This run uses the IHP SG13G2 PDK with a modified .lib file. The gates' delay, capacitance and power values were changed, so the results differ from those of the original IHP SG13G2. The other PDK files (.lef, .gds, wire RC) are unchanged.

<file path="src/rtl/step_seq_pkg.sv">
// Shared types and constants for the instruction timestep sequencer.
package step_seq_pkg;

  typedef enum logic [1:0] {
    IDLE = 2'd0,
    RUN  = 2'd1,
    HOLD = 2'd2
  } state_t;

  localparam int STEP_W       = 4;
  localparam int MAX_STEP_DEF = 9;

endpackage

</file>
<file path="src/rtl/step_sequencer.sv">
// Instruction timestep sequencer: emits T0..MAX_STEP for the one-hot decoder and counts completed instructions.
// Optional single-step debug ports are enabled by defining STEP_SEQ_SSTEP_EN.
module step_sequencer
  import step_seq_pkg::*;
#(
  parameter int MAX_STEP = MAX_STEP_DEF,
  parameter int CNT_W    = 8
) (
  input  logic              clk,
  input  logic              resetn,
  input  logic              start,
  input  logic              stop,
  input  logic              done,
  input  logic              halt,
`ifdef STEP_SEQ_SSTEP_EN
  input  logic              sstep_mode,
  input  logic              step_req,
  output logic              step_ack,
`endif
  output logic [STEP_W-1:0] step,
  output logic              busy,
  output logic              instr_done,
  output logic [CNT_W-1:0]  instr_count
);

  state_t state;
  logic   adv;
  logic   boundary;

`ifdef STEP_SEQ_SSTEP_EN
  assign adv = !sstep_mode || step_req;
`else
  assign adv = 1'b1;
`endif

  // done from the control unit or the last legal step both close the instruction
  assign boundary = done || (step == STEP_W'(MAX_STEP));

  always_ff @(posedge clk or negedge resetn) begin
    if (!resetn) begin
      state       <= IDLE;
      step        <= '0;
      busy        <= 1'b0;
      instr_done  <= 1'b0;
      instr_count <= '0;
`ifdef STEP_SEQ_SSTEP_EN
      step_ack    <= 1'b0;
`endif
    end else begin
      instr_done <= 1'b0;
`ifdef STEP_SEQ_SSTEP_EN
      step_ack   <= 1'b0;
`endif
      case (state)
        IDLE: begin
          if (start) begin
            state <= RUN;
            busy  <= 1'b1;
            step  <= '0;
          end
        end
        // Releasing HOLD behaves as a normal RUN edge so the held step is neither skipped nor repeated
        RUN, HOLD: begin
          if (halt) begin
            state <= HOLD;
          end else begin
            state <= RUN;
            if (adv) begin
`ifdef STEP_SEQ_SSTEP_EN
              step_ack <= sstep_mode;
`endif
              if (boundary) begin
                step        <= '0;
                instr_done  <= 1'b1;
                instr_count <= instr_count + CNT_W'(1);
                if (stop) begin
                  state <= IDLE;
                  busy  <= 1'b0;
                end
              end else begin
                step <= step + STEP_W'(1);
              end
            end
          end
        end
        default: begin
          state <= IDLE;
          busy  <= 1'b0;
          step  <= '0;
        end
      endcase
    end
  end

endmodule

</file>
<file path="config.mk">
export PLATFORM = ihp-sg13g2
export DESIGN_NAME = step_sequencer
export DESIGN_NICKNAME = d
export VERILOG_FILES = /design/src/rtl/step_seq_pkg.sv /design/src/rtl/step_sequencer.sv
export SDC_FILE = /design/constraint.sdc
export NUM_CORES = 1
export LEC_CHECK = 0
export BUFFER_PORTS_ARGS = -buffer_cell sg13g2_buf_4
export CAP_MARGIN = 20
export CORE_MARGIN = 20
export CORE_UTILIZATION = 29
export CTS_CLUSTER_SIZE = 6
export DETAILED_ROUTE_END_ITERATION = 10
export GPL_ROUTABILITY_DRIVEN = 0
export HOLD_SLACK_MARGIN = 0.05
export LIB_FILES = /design/modified/sg13g2_stdcell_typ_1p20V_25C.lib
export SYNTH_ARGS = -nofsm -noshare
export SYNTH_HDL_FRONTEND = slang
export SYNTH_SLANG_ARGS = --single-unit
</file>
<file path="constraint.sdc">
create_clock -name clk -period 2.8 [get_ports clk]
set_clock_uncertainty 0.2 [all_clocks]
set_input_delay 0.28 -clock clk [delete_from_list [all_inputs] [get_ports clk]]
set_output_delay 0.28 -clock clk [all_outputs]
set_load 0.01 [all_outputs]
</file>
<file path="ihp-sg13g2_excerpts/config.mk">
# From ihp-sg13g2/config.mk (excerpt)
# A value set with ?= is a default, which the design's own settings replace.
export DONT_USE_CELLS += \
sg13g2_lgcp_1 \
sg13g2_sighold \
sg13g2_slgcp_1 \
sg13g2_dfrbp_2
export IO_PLACER_V ?= Metal2
export IO_PLACER_H ?= Metal3
export CORE_MARGIN ?= 17.5
export PLACE_DENSITY ?= 0.65
export MIN_ROUTING_LAYER    ?= Metal2
export MAX_ROUTING_LAYER    ?= Metal5
</file>
<file path="ihp-sg13g2_excerpts/tech.lef">
# From ihp-sg13g2/lef/sg13g2_tech.lef (excerpt)
LAYER Metal1
  TYPE ROUTING ;
  DIRECTION HORIZONTAL ;
  PITCH 0.42 ;
  WIDTH 0.16 ;
END Metal1
LAYER Metal2
  TYPE ROUTING ;
  DIRECTION VERTICAL ;
  PITCH 0.48 ;
  WIDTH 0.20 ;
END Metal2
LAYER Metal3
  TYPE ROUTING ;
  DIRECTION HORIZONTAL ;
  PITCH 0.42 ;
  WIDTH 0.20 ;
END Metal3
LAYER Metal4
  TYPE ROUTING ;
  DIRECTION VERTICAL ;
  PITCH 0.48 ;
  WIDTH 0.20 ;
END Metal4
LAYER Metal5
  TYPE ROUTING ;
  DIRECTION HORIZONTAL ;
  PITCH 0.42 ;
  WIDTH 0.20 ;
END Metal5
# From ihp-sg13g2/lef/sg13g2_stdcell.lef (excerpt)
SITE CoreSite
  CLASS CORE ;
  SIZE 0.48 BY 3.78 ;
END CoreSite
</file>
<file path="ihp-sg13g2_excerpts/setRC.tcl">
# From ihp-sg13g2/setRC.tcl (excerpt)
# Resistance in kohm and capacitance in pF, per um of wire. Final timing uses extracted values instead.
set_layer_rc -layer Metal2 -resistance 2.53519E-03 -capacitance 1.69121E-04
set_layer_rc -layer Metal3 -resistance 1.54329E-03 -capacitance 1.82832E-04
set_layer_rc -layer Metal4 -resistance 6.31424E-04 -capacitance 1.66454E-04
set_layer_rc -layer Metal5 -resistance 6.84051E-04 -capacitance 8.57431E-05
set_wire_rc -signal -resistance 2.07259E-03 -capacitance 1.73072E-04
set_wire_rc -clock -resistance 2.48603E-03 -capacitance 1.44812E-04
</file>
<file path="ihp-sg13g2_excerpts/modified/cells.lib">
/* Modified .lib (not the original IHP SG13G2 values) */
/* Excerpt of the modified library that the flow read. It holds, for a selection of cell families,
   the type with the most instances after synthesis of run 1. It also covers part of the worst setup
   path after synthesis of run 1. Some of that path's arcs have their delay table, with only the
   index points near the path's slews and loads. Of an arc's conditions, only those that set its
   delay on the path are kept. Further tables are examples, with their first few index points only.
   Other cells, attributes and tables are omitted. */
/* /design/modified/sg13g2_stdcell_typ_1p20V_25C.lib (modified) */
library (sg13g2_stdcell_typ_1p20V_25C) {
  delay_model : table_lookup;
  capacitive_load_unit (1,pf);
  leakage_power_unit : "1pW";
  time_unit : "1ns";
  voltage_unit : "1V";
  nom_voltage : 1.2;
  power_lut_template (POWER_7x7ds1) {
    variable_1 : input_transition_time;
    variable_2 : total_output_net_capacitance;
  }
  lu_table_template (TIMING_DELAY_7x7ds1) {
    variable_1 : input_net_transition;
    variable_2 : total_output_net_capacitance;
  }
  power_lut_template (passive_POWER_7x1ds1) {
    variable_1 : input_transition_time;
  }
  cell (sg13g2_a21oi_1) {
    area : 9.072;
    cell_leakage_power : 99.595;
    pin (Y) {
      direction : "output";
      function : "!((A1*A2)+B1)";
      timing () {
        related_pin : "A1";
        timing_sense : negative_unate;
        timing_type : combinational;
        cell_rise (TIMING_DELAY_7x7ds1) {
          index_1 ("0.0186, 0.0966");
          index_2 ("0.001, 0.0234, 0.039");
          values ( \
            "0.0262697, 0.100074, 0.150492", \
            "0.0406828, 0.118251, 0.168907" \
          );
        }
      }
    }
    pin (A1) {
      direction : "input";
      capacitance : 0.00337559;
    }
    pin (A2) {
      direction : "input";
      capacitance : 0.00341543;
    }
    pin (B1) {
      direction : "input";
      capacitance : 0.00322368;
    }
  }
  cell (sg13g2_and3_1) {
    area : 12.7008;
    cell_leakage_power : 96.7969;
    pin (X) {
      direction : "output";
      function : "(A*B*C)";
      timing () {
        related_pin : "C";
        timing_sense : positive_unate;
        timing_type : combinational;
        cell_rise (TIMING_DELAY_7x7ds1) {
          index_1 ("0.0186, 0.0966");
          index_2 ("0.001, 0.0234, 0.039");
          values ( \
            "0.0947287, 0.164058, 0.204636", \
            "0.12144, 0.19137, 0.231857" \
          );
        }
      }
    }
    pin (A) {
      direction : "input";
      capacitance : 0.00240893;
    }
    pin (B) {
      direction : "input";
      capacitance : 0.00238869;
    }
    pin (C) {
      direction : "input";
      capacitance : 0.00239636;
    }
  }
  cell (sg13g2_dfrbpq_1) {
    area : 48.9888;
    cell_leakage_power : 658.566;
    pin (Q) {
      direction : "output";
      function : "IQ";
      timing () {
        related_pin : "CLK";
        timing_sense : non_unate;
        timing_type : rising_edge;
        cell_rise (TIMING_DELAY_7x7ds1) {
          index_1 ("0.0186, 0.0966");
          index_2 ("0.0234, 0.039, 0.0648");
          values ( \
            "0.172814, 0.2066, 0.262659", \
            "0.202568, 0.236445, 0.292224" \
          );
        }
      }
    }
    pin (CLK) {
      direction : "input";
      capacitance : 0.00384986;
      internal_power () {
        rise_power (passive_POWER_7x1ds1) {
          index_1 ("0.0186, 0.0966, 0.174");
          values ( \
            "0.0141399, 0.0136454, 0.0136792" \
          );
        }
      }
    }
    pin (D) {
      direction : "input";
      capacitance : 0.00197327;
    }
    pin (RESET_B) {
      direction : "input";
      capacitance : 0.00707046;
    }
    ff (IQ,IQN) {
      clear : "RESET_B'";
      clocked_on : "CLK";
      next_state : "D";
    }
  }
  cell (sg13g2_inv_1) {
    area : 5.4432;
    cell_leakage_power : 71.1936;
    pin (Y) {
      direction : "output";
      function : "!(A)";
      timing () {
        related_pin : "A";
        timing_sense : negative_unate;
        timing_type : combinational;
        cell_rise (TIMING_DELAY_7x7ds1) {
          index_1 ("0.0186, 0.0966, 0.174");
          index_2 ("0.001, 0.0234, 0.039");
          values ( \
            "0.0154235, 0.0636727, 0.0961028", \
            "0.0298751, 0.0955342, 0.129256", \
            "0.0370945, 0.120773, 0.158428" \
          );
        }
      }
    }
    pin (A) {
      direction : "input";
      capacitance : 0.00369901;
    }
  }
  cell (sg13g2_nand2_1) {
    area : 7.2576;
    cell_leakage_power : 63.3716;
    pin (Y) {
      direction : "output";
      function : "!(A*B)";
    }
    pin (A) {
      direction : "input";
      capacitance : 0.00323224;
    }
    pin (B) {
      direction : "input";
      capacitance : 0.00333549;
    }
  }
  cell (sg13g2_nand4_1) {
    area : 10.8864;
    pin (Y) {
      direction : "output";
      function : "!(A*B*C*D)";
      timing () {
        related_pin : "D";
        timing_sense : negative_unate;
        timing_type : combinational;
        cell_fall (TIMING_DELAY_7x7ds1) {
          index_1 ("0.0186, 0.0966");
          index_2 ("0.001, 0.0234");
          values ( \
            "0.0655355, 0.206103", \
            "0.0859473, 0.229088" \
          );
        }
      }
    }
    pin (A) {
      direction : "input";
      capacitance : 0.00321555;
    }
    pin (B) {
      direction : "input";
      capacitance : 0.00337158;
    }
    pin (C) {
      direction : "input";
      capacitance : 0.00339256;
    }
    pin (D) {
      direction : "input";
      capacitance : 0.00335926;
    }
  }
  cell (sg13g2_nor2_1) {
    area : 7.2576;
    cell_leakage_power : 58.0465;
    pin (Y) {
      direction : "output";
      function : "!(A+B)";
      internal_power () {
        related_pin : "B";
        rise_power (POWER_7x7ds1) {
          index_1 ("0.0186, 0.0966");
          index_2 ("0.001, 0.0234");
          values ( \
            "0.00199674, 0.00237021", \
            "0.00192217, 0.00214379" \
          );
        }
      }
    }
    pin (A) {
      direction : "input";
      capacitance : 0.00322312;
    }
    pin (B) {
      direction : "input";
      capacitance : 0.0030942;
    }
  }
  cell (sg13g2_nor2_2) {
    area : 10.8864;
    pin (Y) {
      direction : "output";
      function : "!(A+B)";
      timing () {
        related_pin : "B";
        timing_sense : negative_unate;
        timing_type : combinational;
        cell_rise (TIMING_DELAY_7x7ds1) {
          index_1 ("0.0966, 0.174, 0.3294");
          index_2 ("0.001, 0.0234, 0.039");
          values ( \
            "0.0314668, 0.0812776, 0.109754", \
            "0.0379091, 0.0985839, 0.129579", \
            "0.0468434, 0.125048, 0.162679" \
          );
        }
      }
    }
    pin (A) {
      direction : "input";
      capacitance : 0.00615152;
    }
    pin (B) {
      direction : "input";
      capacitance : 0.00594058;
    }
  }
  cell (sg13g2_o21ai_1) {
    area : 9.072;
    cell_leakage_power : 97.5128;
    pin (Y) {
      direction : "output";
      function : "!((A1+A2)*B1)";
      timing () {
        related_pin : "A1";
        timing_sense : negative_unate;
        timing_type : combinational;
        cell_rise (TIMING_DELAY_7x7ds1) {
          index_1 ("0.0186, 0.0966, 0.174");
          index_2 ("0.001, 0.0234");
          values ( \
            "0.0454522, 0.152066", \
            "0.0648368, 0.174102", \
            "0.0774411, 0.19296" \
          );
        }
      }
    }
    pin (A1) {
      direction : "input";
      capacitance : 0.00330412;
    }
    pin (A2) {
      direction : "input";
      capacitance : 0.00327379;
    }
    pin (B1) {
      direction : "input";
      capacitance : 0.00314544;
    }
  }
  cell (sg13g2_xor2_1) {
    area : 14.5152;
    cell_leakage_power : 164.487;
    pin (X) {
      direction : "output";
      function : "(A^B)";
      timing () {
        related_pin : "A";
        timing_sense : positive_unate;
        timing_type : combinational;
        when : "!B";
        cell_rise (TIMING_DELAY_7x7ds1) {
          index_1 ("0.0186, 0.0966");
          index_2 ("0.001, 0.0234");
          values ( \
            "0.0581867, 0.166568", \
            "0.0880486, 0.195881" \
          );
        }
      }
      timing () {
        related_pin : "B";
        timing_sense : positive_unate;
        timing_type : combinational;
        when : "!A";
        cell_rise (TIMING_DELAY_7x7ds1) {
          index_1 ("0.0186, 0.0966");
          index_2 ("0.001, 0.0234");
          values ( \
            "0.0606356, 0.164711", \
            "0.0860026, 0.191837" \
          );
        }
      }
      internal_power () {
        related_pin : "B";
        rise_power (POWER_7x7ds1) {
          index_1 ("0.0186, 0.0966");
          index_2 ("0.001, 0.0234");
          values ( \
            "0.00868321, 0.00817157", \
            "0.00783166, 0.00776383" \
          );
        }
      }
    }
    pin (A) {
      direction : "input";
      capacitance : 0.00666451;
    }
    pin (B) {
      direction : "input";
      capacitance : 0.00595731;
    }
  }
}
</file>
(results with the modified .lib)
======== Use of the excerpt's cells after synthesis of run 1 ========
cells by type
  cell                           count  area (um^2)
  dfrbpq_1                       16     783.8
  xor2_1                         7      101.6
  nor2_1                         7      50.8
  nand2_1                        4      29.0
  inv_1                          4      21.8
  nand4_1                        3      32.7
  a21oi_1                        3      27.2
  o21ai_1                        3      27.2
  and3_1                         1      12.7
  nor2_2                         1      10.9
  types not in the excerpt (11)  24     279.4
  all cells                      73     1377.1

======== Slew, load and delay along the worst setup path after synthesis of run 1 ========
OpenSTA, ideal clock, no wires.
start of the path
  kind .................................... register to register
  clock arrival at the launching flip-flop .. 0.0000 ns
arc by arc
  cell      pins    edges       input slew (ns)  load (pF)  arc delay (ns)
  dfrbpq_1  CLK->Q  rise->rise  0.0000           0.0265     0.1725
  xor2_1    A->X    rise->rise  0.0902           0.0073     0.1158
  nand4_1   D->Y    rise->fall  0.0742           0.0119     0.1493
  nor2_2    B->Y    fall->rise  0.1324           0.0120     0.0613
  and3_1    C->X    rise->rise  0.0518           0.0060     0.1218
  xor2_1    B->X    rise->rise  0.0413           0.0020     0.0725
at the end point
  arrival time ............................ 0.6931 ns
  required time ........................... 2.5049 ns
  slack ................................... 1.8118 ns

(results with the modified .lib)
==> out/metrics.cfg, run 1 <==
[clocking]
cts_tree=done
cts_root_buf=buf_2
clock-sinks=16
clock_latency_ns=0.10
cts_setup_buffers=0
clockBufferDepth=2
clkSlewWorstSetupHoldPaths_ns=0.03
cts_buffers=5
cts_max_level=2

[cells_and_area]
num-fill-cells=272
multi_input_area_um2=572
final_cell_mix=19 x buf_4, 16 x dfrbpq_1, 7 x xor2_1, 7 x nor2_1
fin_area_mm2=0.00179
area_delta_synth_final_pct=30.3
fin_nets=112
ff_latch_area_um2=784
drive_gt1_share_pct=25.0
final_common_cell=buf_4
insertedDiodeCount=0
fin_cells=104

[critical_path]
critical_path_required_ns=2.61
slowest_delay_ns=0.20
r2r-start=state[0]$_DFFE_PN0P_
ff2ff_setup_slack_ns=1.72
crit_chain=xor2_1 -> nand4_1 -> nor3_2 -> nand3_1 -> xnor2_1
cp-start-kind=flop
path_class=reg2reg
crit_arrival_ns=0.89
worstSetupEndpointType=flop
critPathMaxFanout=7
reg2reg_to=instr_count[7]$_DFFE_PN0P_
r2r_cells=5
slowest_stage=dfrbpq_1

[job]
max-cap-violations=0

[synth]
syn_avg_cell_area_um2=18.9
ys_ff_latch=16
ys_seq_area_share_pct=56.9
syn_inst=73
syn-num-nets=79
synth_area_leaders=dfrbpq_1 57%, xor2_1 7.4%, xnor2_1 5.3%
synth.distinct_cells=21
syn-cell-area_mm2=0.00138
synth_top_cell_by_area=dfrbpq_1
yosys_warnings=1
synth_top_area_share_pct=56.9

[grt]
grt_pass1_vias=632
overflow=0
grt_max_degree=9
grt_antenna_before_repair=0
grt_pass1_wl_um=4060
grt.total_usage_pct=3.13

[power_and_ir_drop]
internal-power_uw=715
p_per_area_mw_per_mm2=519
seqPwrFrac_pct=62.5
p_switching_uw=216
ir_drop_mv=2.32
leakage_uw=0.131
pwr-share-comb_pct=27.3
p_clk_share_pct=10.2
netSwitchingFraction_pct=23.2

[sta]
finalHoldViolCount=0
fmax_ghz=0.924
finalCritPeriodShare_pct=38.6
finalSetupTns_ns=0
slew_violations=0
relSlewSlack_pct=93.6
rsz0062_at_grt=false
setup_viol=0
period_minus_slack_ns=1.08
drv_fanout=0
hold_ws_ns=0.0465
fin_ws_ns=1.72
tightest_slew_ns=0.161

[floorplanning]
rows=17
initial_core_util_pct=31.2
die_area_mm2=0.0119
ios=20
taps=0
die_y_um=109
die_w_um=109
core_mm2=0.00441

[routing]
drtIter0Drc=30
vias_per_cell=5.78
drt-metal2-wl_um=1330
post_drt_wl_per_cell_um=23.6
final_antenna_net_count=0
dr.pass1.iters=4
route.detailed.drc=0
metal3_length_um=1100
metal4_length_um=28
dr_total_vias=601
drt-total-wl_um=2460

[min_path]
hold_path_class=reg2reg
min_path_cells=1
whs_endpoint=instr_count[5]$_DFFE_PN0P_
hp-start=instr_count[5]$_DFFE_PN0P_

[placed_design]
hpwl_um=2010
dpl.cell_count=94
pre_cts_ws_ns=1.72
port_buffers=19
place_area_mm2=0.00167

[status]
status=finished clean

-- kinds of logic (layout without fill, tap and decap cells) --
group | count (synthesis) | count (layout) | share of synthesized area (%)
and+or+nand+nor | 30 | 30 | 20.2
DFF | 16 | 16 | 56.9
xor gates and xnor gates | 12 | 12 | 12.6
AOI/OAI and AO/OA | 11 | 11 | 8.69
buffers and inverters | 4 | 35 | 1.58
-- cell type report --
| type | instances | share of cell area, % |
|---|---|---|
| Timing Repair Buffer | 26 | 20.7 |
| Sequential cell | 16 | 43.7 |
| Inverter | 4 | 1.21 |
| Multi-Input combinational cell | 53 | 31.9 |
| Clock buffer | 5 | 2.53 |
-- worst max-delay path by stage --
stage | start | end | slack (ns) | cells past startpoint
floorplan | state[0]$_DFFE_PN0P_ | instr_count[4]$_DFFE_PN0P_ | 1.81 | 5
global placement | halt | instr_count[7]$_DFFE_PN0P_ | 1.73 | 6
detailed placement | halt | instr_count[7]$_DFFE_PN0P_ | 1.72 | 6
CTS | state[1]$_DFFE_PN0P_ | instr_count[7]$_DFFE_PN0P_ | 1.72 | 5
global route | state[1]$_DFFE_PN0P_ | instr_count[7]$_DFFE_PN0P_ | 1.66 | 5
finish | state[0]$_DFFE_PN0P_ | instr_count[7]$_DFFE_PN0P_ | 1.72 | 5
-- synthesized netlist by cell type --
master,number
a21o_1,2
a21oi_1,3
a221oi_1,2
a22oi_1,1
and2_1,1
and3_1,1
dfrbpq_1,16
inv_1,4
nand2_1,4
nand2b_1,2
nand3_1,3
nand3b_1,2
nand4_1,3
nor2_1,7
nor2_2,1
nor2b_1,3
nor3_1,2
nor3_2,1
o21ai_1,3
xnor2_1,5
xor2_1,7
-- state kept, by name, summed over array words and instances (netlist names) --
name / flops
instr_count: 8
instr_done: 1
busy: 1
state: 2
step: 4
-- routing by layer --
layer   share of wire [%]  GRT usage (%)  up-vias
Metal1                  -              -      326
Metal2                 54           7.92      265
Metal3                 45           4.97       10
Metal4                1.1              0        0
Metal5                  0              0        -
-- metrics by stage --
step / utilization (%) / total power, µW
finish: 40.7 / 931
floorplan: - / 703
global route: 40.7 / 976
global placement: 37.8 / 814
CTS: 40.7 / 941
detailed placement: 37.8 / 824
-- what timing repair did --
action | 4_1_cts | 5_1_grt
hold buffers | 5 | 0
hold endpoints to repair | 5 | 0
gates resized for setup | 0 | 0
-- critical path, delay by kind of cell (launching register included) --
family / cells / cell delay [ns]
AND/OR/NAND/NOR: 3 / 0.37
XOR/XNOR: 2 / 0.21
flip-flops: 1 / 0.20
-- power by group through the flow --
stage / sequential, µW / combinational, µW / clock, µW
2_1_floorplan: 585 / 118 / 0
3_3_place_gp: 588 / 225 / 0
3_5_place_dp: 590 / 234 / 0
4_1_cts: 584 / 260 / 97.6
5_1_grt: 592 / 277 / 107
6_report: 582 / 255 / 94.9
Note: power is estimated with default switching activity, not from simulation.
==> run 2, diff against run 1 <==
Settings changed: ABC_AREA set to 1.
Clock period 2.8 ns to 0.9 ns, I/O delays scaled along.
(results with the modified .lib)
==> run 2 against run 1 <==
Via count is 14% higher. Sequential power rose to 3.1 times the previous value. Synthesized cell count up 23%. Flip-flop and latch count unchanged. First-iteration DRC count down 27%. Critical path type is now in2reg. Largest power group unchanged. Highest routed layer unchanged.
==> out/metrics.cfg, run 2 <==
[status]
status=finished clean

[critical_path]
cp.depth=8  ; +3
r2r-start=step[3]$_DFFE_PN0P_
cp_top_family=buffers and inverters
slowest_delay_ns=0.21  ; about the same
ff2ff_setup_slack_ns=0.08  ; -1.64 ns
crit_arrival_ns=0.65  ; -0.24 ns
r2r_cells=7  ; +2
critPathLaunch=halt
critical_path_required_ns=0.71  ; -1.90 ns
slowest_stage=dlygate4sd3_1
crit_path_end=instr_count[7]$_DFFE_PN0P_
crit_buf_inv=3  ; +3
reg2reg_to=instr_count[7]$_DFFE_PN0P_
path_class=in2reg
crit_chain=dlygate4sd3_1 -> buf_4 -> nor3_2 -> o21ai_1 -> buf_8 -> nor3_1 -> nor2b_1 -> nor2_1
worstSetupEndpointType=flop
cp-start-kind=primary input
critPathMaxFanout=6  ; -1

[clocking]
clock_latency_ns=0.11  ; about the same
clkSlewWorstSetupHoldPaths_ns=0.02  ; about the same
cts_buffers=5  ; unchanged
ctsResizeCount=0  ; unchanged
cts_tree=done
cts_max_level=2  ; unchanged
clockBufferDepth=2  ; unchanged
clock-sinks=16  ; unchanged
cts_root_buf=buf_4

[synth]
yosys_warnings=1  ; unchanged
ys_seq_area_share_pct=55.2  ; -1.7 points
synth_top_area_share_pct=55.2  ; -1.7 points
synth-compound-area-share_pct=7.80  ; -0.90 points
synth_comb_area_leader=simple AND/OR/NAND/NOR gates
synth.mux.area_fraction_pct=0  ; unchanged
yosysMostFrequentCell=dfrbpq_1
synth-xor-area-share_pct=3.07  ; -9.6 points
synthTopCellsByCount=16 x dfrbpq_1, 15 x nor2_1, 12 x inv_1
synth.distinct_cells=17  ; -19%
ys.flop_type=dfrbpq_1
ys_ff_latch=16  ; unchanged
syn_avg_cell_area_um2=15.8  ; -16%
syn-num-nets=96  ; +22%
synth_area_leaders=dfrbpq_1 55%, nor2_1 7.7%, nor2b_1 5.8%
syn-cell-area_mm2=0.00142  ; +3.0%
synth_top_cell_by_area=dfrbpq_1
syn_inst=90  ; +23%
synth_simple_gate_area_share_pct=27.8  ; +7.6 points

[min_path]
hold_path_class=reg2reg

[sta]
tightest_slew_ns=0.172  ; +0.0105 ns
fmax_ghz=1.20
relSlewSlack_pct=93.1  ; -0.42 points
drv_fanout=0  ; unchanged
slew_violations=0  ; unchanged
rsz0062_at_grt=false
setup_viol=0  ; unchanged
period_minus_slack_ns=0.836
finalSetupTns_ns=0  ; unchanged
finalCritPeriodShare_pct=92.9
finalHoldViolCount=0  ; unchanged

[grt]
use_metal2_pct=7.94  ; +0.014 points
grt_pass1_wl_um=4280  ; +5.3%
grt_pass1_vias=752  ; +19%
grt.total_usage_pct=3.33  ; +0.20 points
metal3_usage_pct=5.67  ; +0.70 points
use_metal4_pct=0  ; unchanged
grt_busiest_layer=Metal2
grt_max_degree=9  ; unchanged
grt_antenna_before_repair=0  ; unchanged
overflow=0  ; unchanged

[cells_and_area]
regMostFlops=instr_count
area_delta_synth_final_pct=43.7
final_common_cell=buf_4
final_cell_mix=24 x buf_4, 16 x dfrbpq_1, 15 x nor2_1
reg_top3=instr_count (8), step (4), state (2)
num-fill-cells=283  ; +4.0%
fin_nets=142  ; +27%
drive_gt1_share_pct=29.1  ; +4.1 points
largest_reg_flops=8  ; unchanged
insertedDiodeCount=0  ; unchanged

[floorplanning]
ios=20  ; unchanged
die_area_mm2=0.0121  ; +1.9%
core_mm2=0.00447  ; +1.4%
initial_core_util_pct=31.7  ; +0.50 points
die_w_um=110  ; +0.95%
taps=0  ; unchanged
die_y_um=110  ; +0.95%
rows=17  ; unchanged

[power_and_ir_drop]
leakage_uw=0.124  ; -5.4%
ir_drop_mv=13.8  ; +500%
p_per_area_mw_per_mm2=1610  ; +210%
total_power_uw=3290  ; +250%

[routing]
post_drt_wl_per_cell_um=19.6  ; -17%
drt-total-wl_um=2630  ; +7.2%
route.detailed.drc=0  ; unchanged
dr.pass1.iters=4  ; unchanged
vias_per_cell=5.10  ; -12%
final_antenna_net_count=0  ; unchanged
dr_total_vias=684  ; +14%
drtIter0Drc=22  ; -27%

[placed_design]
port_buffers=19  ; unchanged
hpwl_um=1970  ; -2.0%

[job]
max-cap-violations=0  ; unchanged

[run 2: worst min path at each step]
stage	from	end	slack, ns	cells past startpoint
floorplan	halt	state[0]$_DFFE_PN0P_	-0.05	1
global placement	halt	state[1]$_DFFE_PN0P_	-0.003	2
detailed placement	halt	state[1]$_DFFE_PN0P_	-0.003	2
CTS	instr_count[3]$_DFFE_PN0P_	instr_count[3]$_DFFE_PN0P_	0.05	3
global route	instr_count[3]$_DFFE_PN0P_	instr_count[3]$_DFFE_PN0P_	0.07	3
finish	instr_count[3]$_DFFE_PN0P_	instr_count[3]$_DFFE_PN0P_	0.05	3
[run 2: power breakdown]
group          switching (µW)  internal, µW  total [µW]
Sequential                127          1660        1780
Clock                     196           231         427
Combinational             440           635        1080
[run 2: worst reg2reg max path: cells and delay by family, from the launching register on]
| family | cells | stage delay (ns) |
|---|---|---|
| and+or+nand+nor | 5 | 0.24 |
| DFF | 1 | 0.17 |
| AOI/OAI and AO/OA | 1 | 0.06 |
| buffers and inverters | 1 | 0.05 |
[run 2: layer usage]
layer	wire [µm]	part of all wire [%]	up-vias
Metal1	-	-	378
Metal5	0	0	-
Metal3	1190	45	8
Metal4	27	1.0	0
Metal2	1420	54	298
[run 2: timing repair]
| action | CTS | global route |
|---|---|---|
| setup buffers | 0 | 4 |
| hold endpoints to repair | 14 | 0 |
| setup endpoints to repair | 0 | 7 |
| hold buffers | 12 | 0 |
[run 2: cell families (layout without fill, tap and decap cells)]
logic type,Yosys count,after routing
AOI/OAI and AO/OA,12,12
xor gates and xnor gates,3,3
buffers and inverters,15,59
DFF,16,16
and+or+nand+nor,44,44
[run 2: area by class of cell]
type / instances / area [µm²] / share of cell area, %
clock buffer: 5 / 72.6 / 3.56
inverter: 15 / 87.1 / 4.27
multi-input combinational: 59 / 548 / 26.9
sequential: 16 / 784 / 38.4
timing repair buffer: 39 / 548 / 26.9
[run 2: metrics by stage]
stage | area [µm²] | instances | hold slack [ns] | setup WS [ns] | utilization, %
3_5_place_dp | 1720 | 113 | -0.00283 | 0.0450 | 38.5
2_1_floorplan | 1420 | 90 | -0.0506 | 0.112 | -
4_1_cts | 1990 | 130 | 0.0546 | 0.0279 | 44.5
6_report | 2040 | 134 | 0.0505 | 0.0638 | 45.6
5_1_grt | 2040 | 134 | 0.0657 | 0.00605 | 45.6
3_3_place_gp | 1720 | 113 | -0.00341 | 0.0725 | 38.5
==> run 3, diff against run 2 <==
Settings changed: CORE_UTILIZATION 29 to 30.
(results with the modified .lib)
==> run 3 against run 2 <==
Flip-flop and latch count unchanged. Sequential share of layout area up 1.3 points. Combinational power about the same. Non-clock buffer count down 1. Global-route usage up 0.25 points. Routed wire length up 5.9%. Cell area down 3.3%. Power down 4.8%. Clock-buffer cell count unchanged. Sequential power about the same. Die area down 2.1%. Worst hold slack better by 0.0060 ns. Largest cell class unchanged.
==> out/metrics.cfg, run 3 (synthesized netlist as in run 2, its figures left out) <==
[status]
status=finished clean

[min_path]
hold_path_class=reg2reg

[power_and_ir_drop]
leakage_uw=0.123  ; -0.99%
ir_drop_mv=9.71  ; -30%
internal-power_uw=2370  ; -6.2%
pwr-share-comb_pct=33.5  ; +0.8 points
p_per_area_mw_per_mm2=1590  ; -1.5%
netSwitchingFraction_pct=24.4  ; +1.2 points
p_clk_share_pct=10.0  ; -3.0 points
seqPwrFrac_pct=56.5  ; +2.2 points
p_switching_uw=764  ; +0.17%

[cells_and_area]
multi_input_area_um2=552  ; +0.66%
largest_reg_flops=8  ; unchanged
area_delta_synth_final_pct=39.0
drive_gt1_share_pct=28.6  ; -0.53 points
final_cell_mix=19 x buf_4, 16 x dfrbpq_1, 15 x nor2_1
fin_area_mm2=0.00197  ; -3.3%
utilization_pct=45.0  ; -0.57 points
fin_nets=141  ; -0.70%
fin_cells=133  ; -0.75%
final_common_cell=buf_4
ff_latch_area_um2=784  ; unchanged
insertedDiodeCount=0  ; unchanged
regMostFlops=instr_count
reg_top3=instr_count (8), step (4), state (2)
num-fill-cells=274  ; -3.2%

[critical_path]
crit_buf_inv=3  ; unchanged
crit_arrival_ns=0.67  ; +0.02 ns
crit_chain=dlygate4sd3_1 -> buf_4 -> nor3_2 -> o21ai_1 -> buf_1 -> nor3_1 -> nor2b_1 -> nor2_1
worstSetupEndpointType=flop
critPathMaxFanout=4  ; -2
cp-start-kind=primary input
path_class=in2reg
cp_top_family=buffers and inverters
slowest_delay_ns=0.22  ; about the same
critical_path_required_ns=0.72  ; about the same
slowest_stage=dlygate4sd3_1

[floorplanning]
ios=20  ; unchanged
taps=0  ; unchanged
die_area_mm2=0.0118  ; -2.1%
core_mm2=0.00438  ; -2.1%
die_w_um=109  ; -1.1%
die_y_um=109  ; -1.1%
rows=17  ; unchanged
initial_core_util_pct=32.4  ; +0.67 points

[clocking]
cts_max_level=2  ; unchanged
cts_root_buf=buf_2
cts_tree=done
cts_buffers=5  ; unchanged
clock_latency_ns=0.11  ; about the same
clockBufferDepth=2  ; unchanged
clock-sinks=16  ; unchanged
clkSlewWorstSetupHoldPaths_ns=0.03  ; about the same

[sta]
setup_viol=0  ; unchanged
fmax_ghz=1.18  ; -1.5%
period_minus_slack_ns=0.849  ; +0.0129 ns
relSlewSlack_pct=93.0  ; -0.12 points
fin_ws_ns=0.0510  ; -0.0129 ns
slew_violations=0  ; unchanged
finalSetupTns_ns=0  ; unchanged
finalHoldViolCount=0  ; unchanged
drv_fanout=0  ; unchanged
tightest_slew_ns=0.175  ; +0.00306 ns
rsz0062_at_grt=false
finalCritPeriodShare_pct=94.3  ; +1.4 points

[routing]
dr.pass1.iters=4  ; unchanged
metal4_length_um=109  ; +300%
drtIter0Drc=48  ; +120%
dr_total_vias=697  ; +1.9%
final_antenna_net_count=0  ; unchanged
post_drt_wl_per_cell_um=21.0  ; +6.7%
vias_per_cell=5.24  ; +2.7%
route.detailed.drc=0  ; unchanged
drt-total-wl_um=2790  ; +5.9%
metal3_length_um=1020  ; -15%
drt-metal2-wl_um=1660  ; +18%

[placed_design]
place_area_mm2=0.00174  ; +0.84%
dpl.cell_count=115  ; +1.8%
pre_cts_ws_ns=0.0627  ; +0.0177 ns
hpwl_um=2090  ; +5.8%
port_buffers=19  ; unchanged

[grt]
overflow=0  ; unchanged
grt.total_usage_pct=3.58  ; +0.25 points
grt_max_degree=9  ; unchanged
grt_pass1_wl_um=4420  ; +3.4%
grt_pass1_vias=670  ; -11%
grt_antenna_before_repair=0  ; unchanged

[job]
max-cap-violations=0  ; unchanged

## run 3: through the flow
| step | hold WS, ns | power (µW) |
|---|---|---|
| 2_1_floorplan | -0.0506 | 2240 |
| 3_3_place_gp | -0.00469 | 2660 |
| 3_5_place_dp | -0.00520 | 2690 |
| 4_1_cts | 0.0585 | 3140 |
| 5_1_grt | 0.0718 | 3290 |
| 6_report | 0.0565 | 3130 |
## run 3: power groups by stage
stage	sequential [µW]	combinational (µW)	clock, µW
after floorplan	1820	421	0
after global placement	1780	880	0
after detailed placement	1790	897	0
after CTS	1770	1040	322
after global routing	1790	1150	350
final	1770	1050	313
## run 3: worst register-to-register path, delay by kind of cell, from the launching register on
family                 cells  stage delay, ns
AO/OA/AOI/OAI              1            0.14
AND/OR/NAND/NOR            5            0.18
flip-flops                 1            0.16
buffers and inverters      2            0.07
## run 3: what timing repair did
action / in CTS / in global routing
setup buffers: 0 / 3
hold buffers: 10 / 0
hold endpoints to repair: 15 / 0
endpoints found under the setup margin: 0 / 4
gates resized for setup: 0 / 1
## run 3: path summary, 6_finish.rpt
kind                                                    to  slack, ns  cells past startpoint                        from
worst max-delay path            instr_count[7]$_DFFE_PN0P_       0.05                      8                        halt
worst min-delay path            instr_count[3]$_DFFE_PN0P_       0.06                      3  instr_count[3]$_DFFE_PN0P_
worst max register to register         step[1]$_DFFE_PN0P_       0.06                      8        state[0]$_DFFE_PN0P_
worst min register to register  instr_count[3]$_DFFE_PN0P_       0.06                      3  instr_count[3]$_DFFE_PN0P_
max in group asynchronous       instr_count[5]$_DFFE_PN0P_       0.40                      2                      resetn
min in group asynchronous                 busy$_DFFE_PN0P_       0.07                      2                      resetn
## run 3: layout make-up
cell class,instances,share of cell area (%)
clock buffers,5,2.30
flip-flops and latches,16,39.7
multi-input cells,59,28.0
inverters,15,4.42
repair buffers,38,25.6
## run 3: layer usage
layer   global-route usage, %  vias up  share of wire (%)
Metal4                      0        0                3.9
Metal2                   10.3      296                 60
Metal5                      0        -                  0
Metal3                   4.75       24                 36
Metal1                      -      377                  -
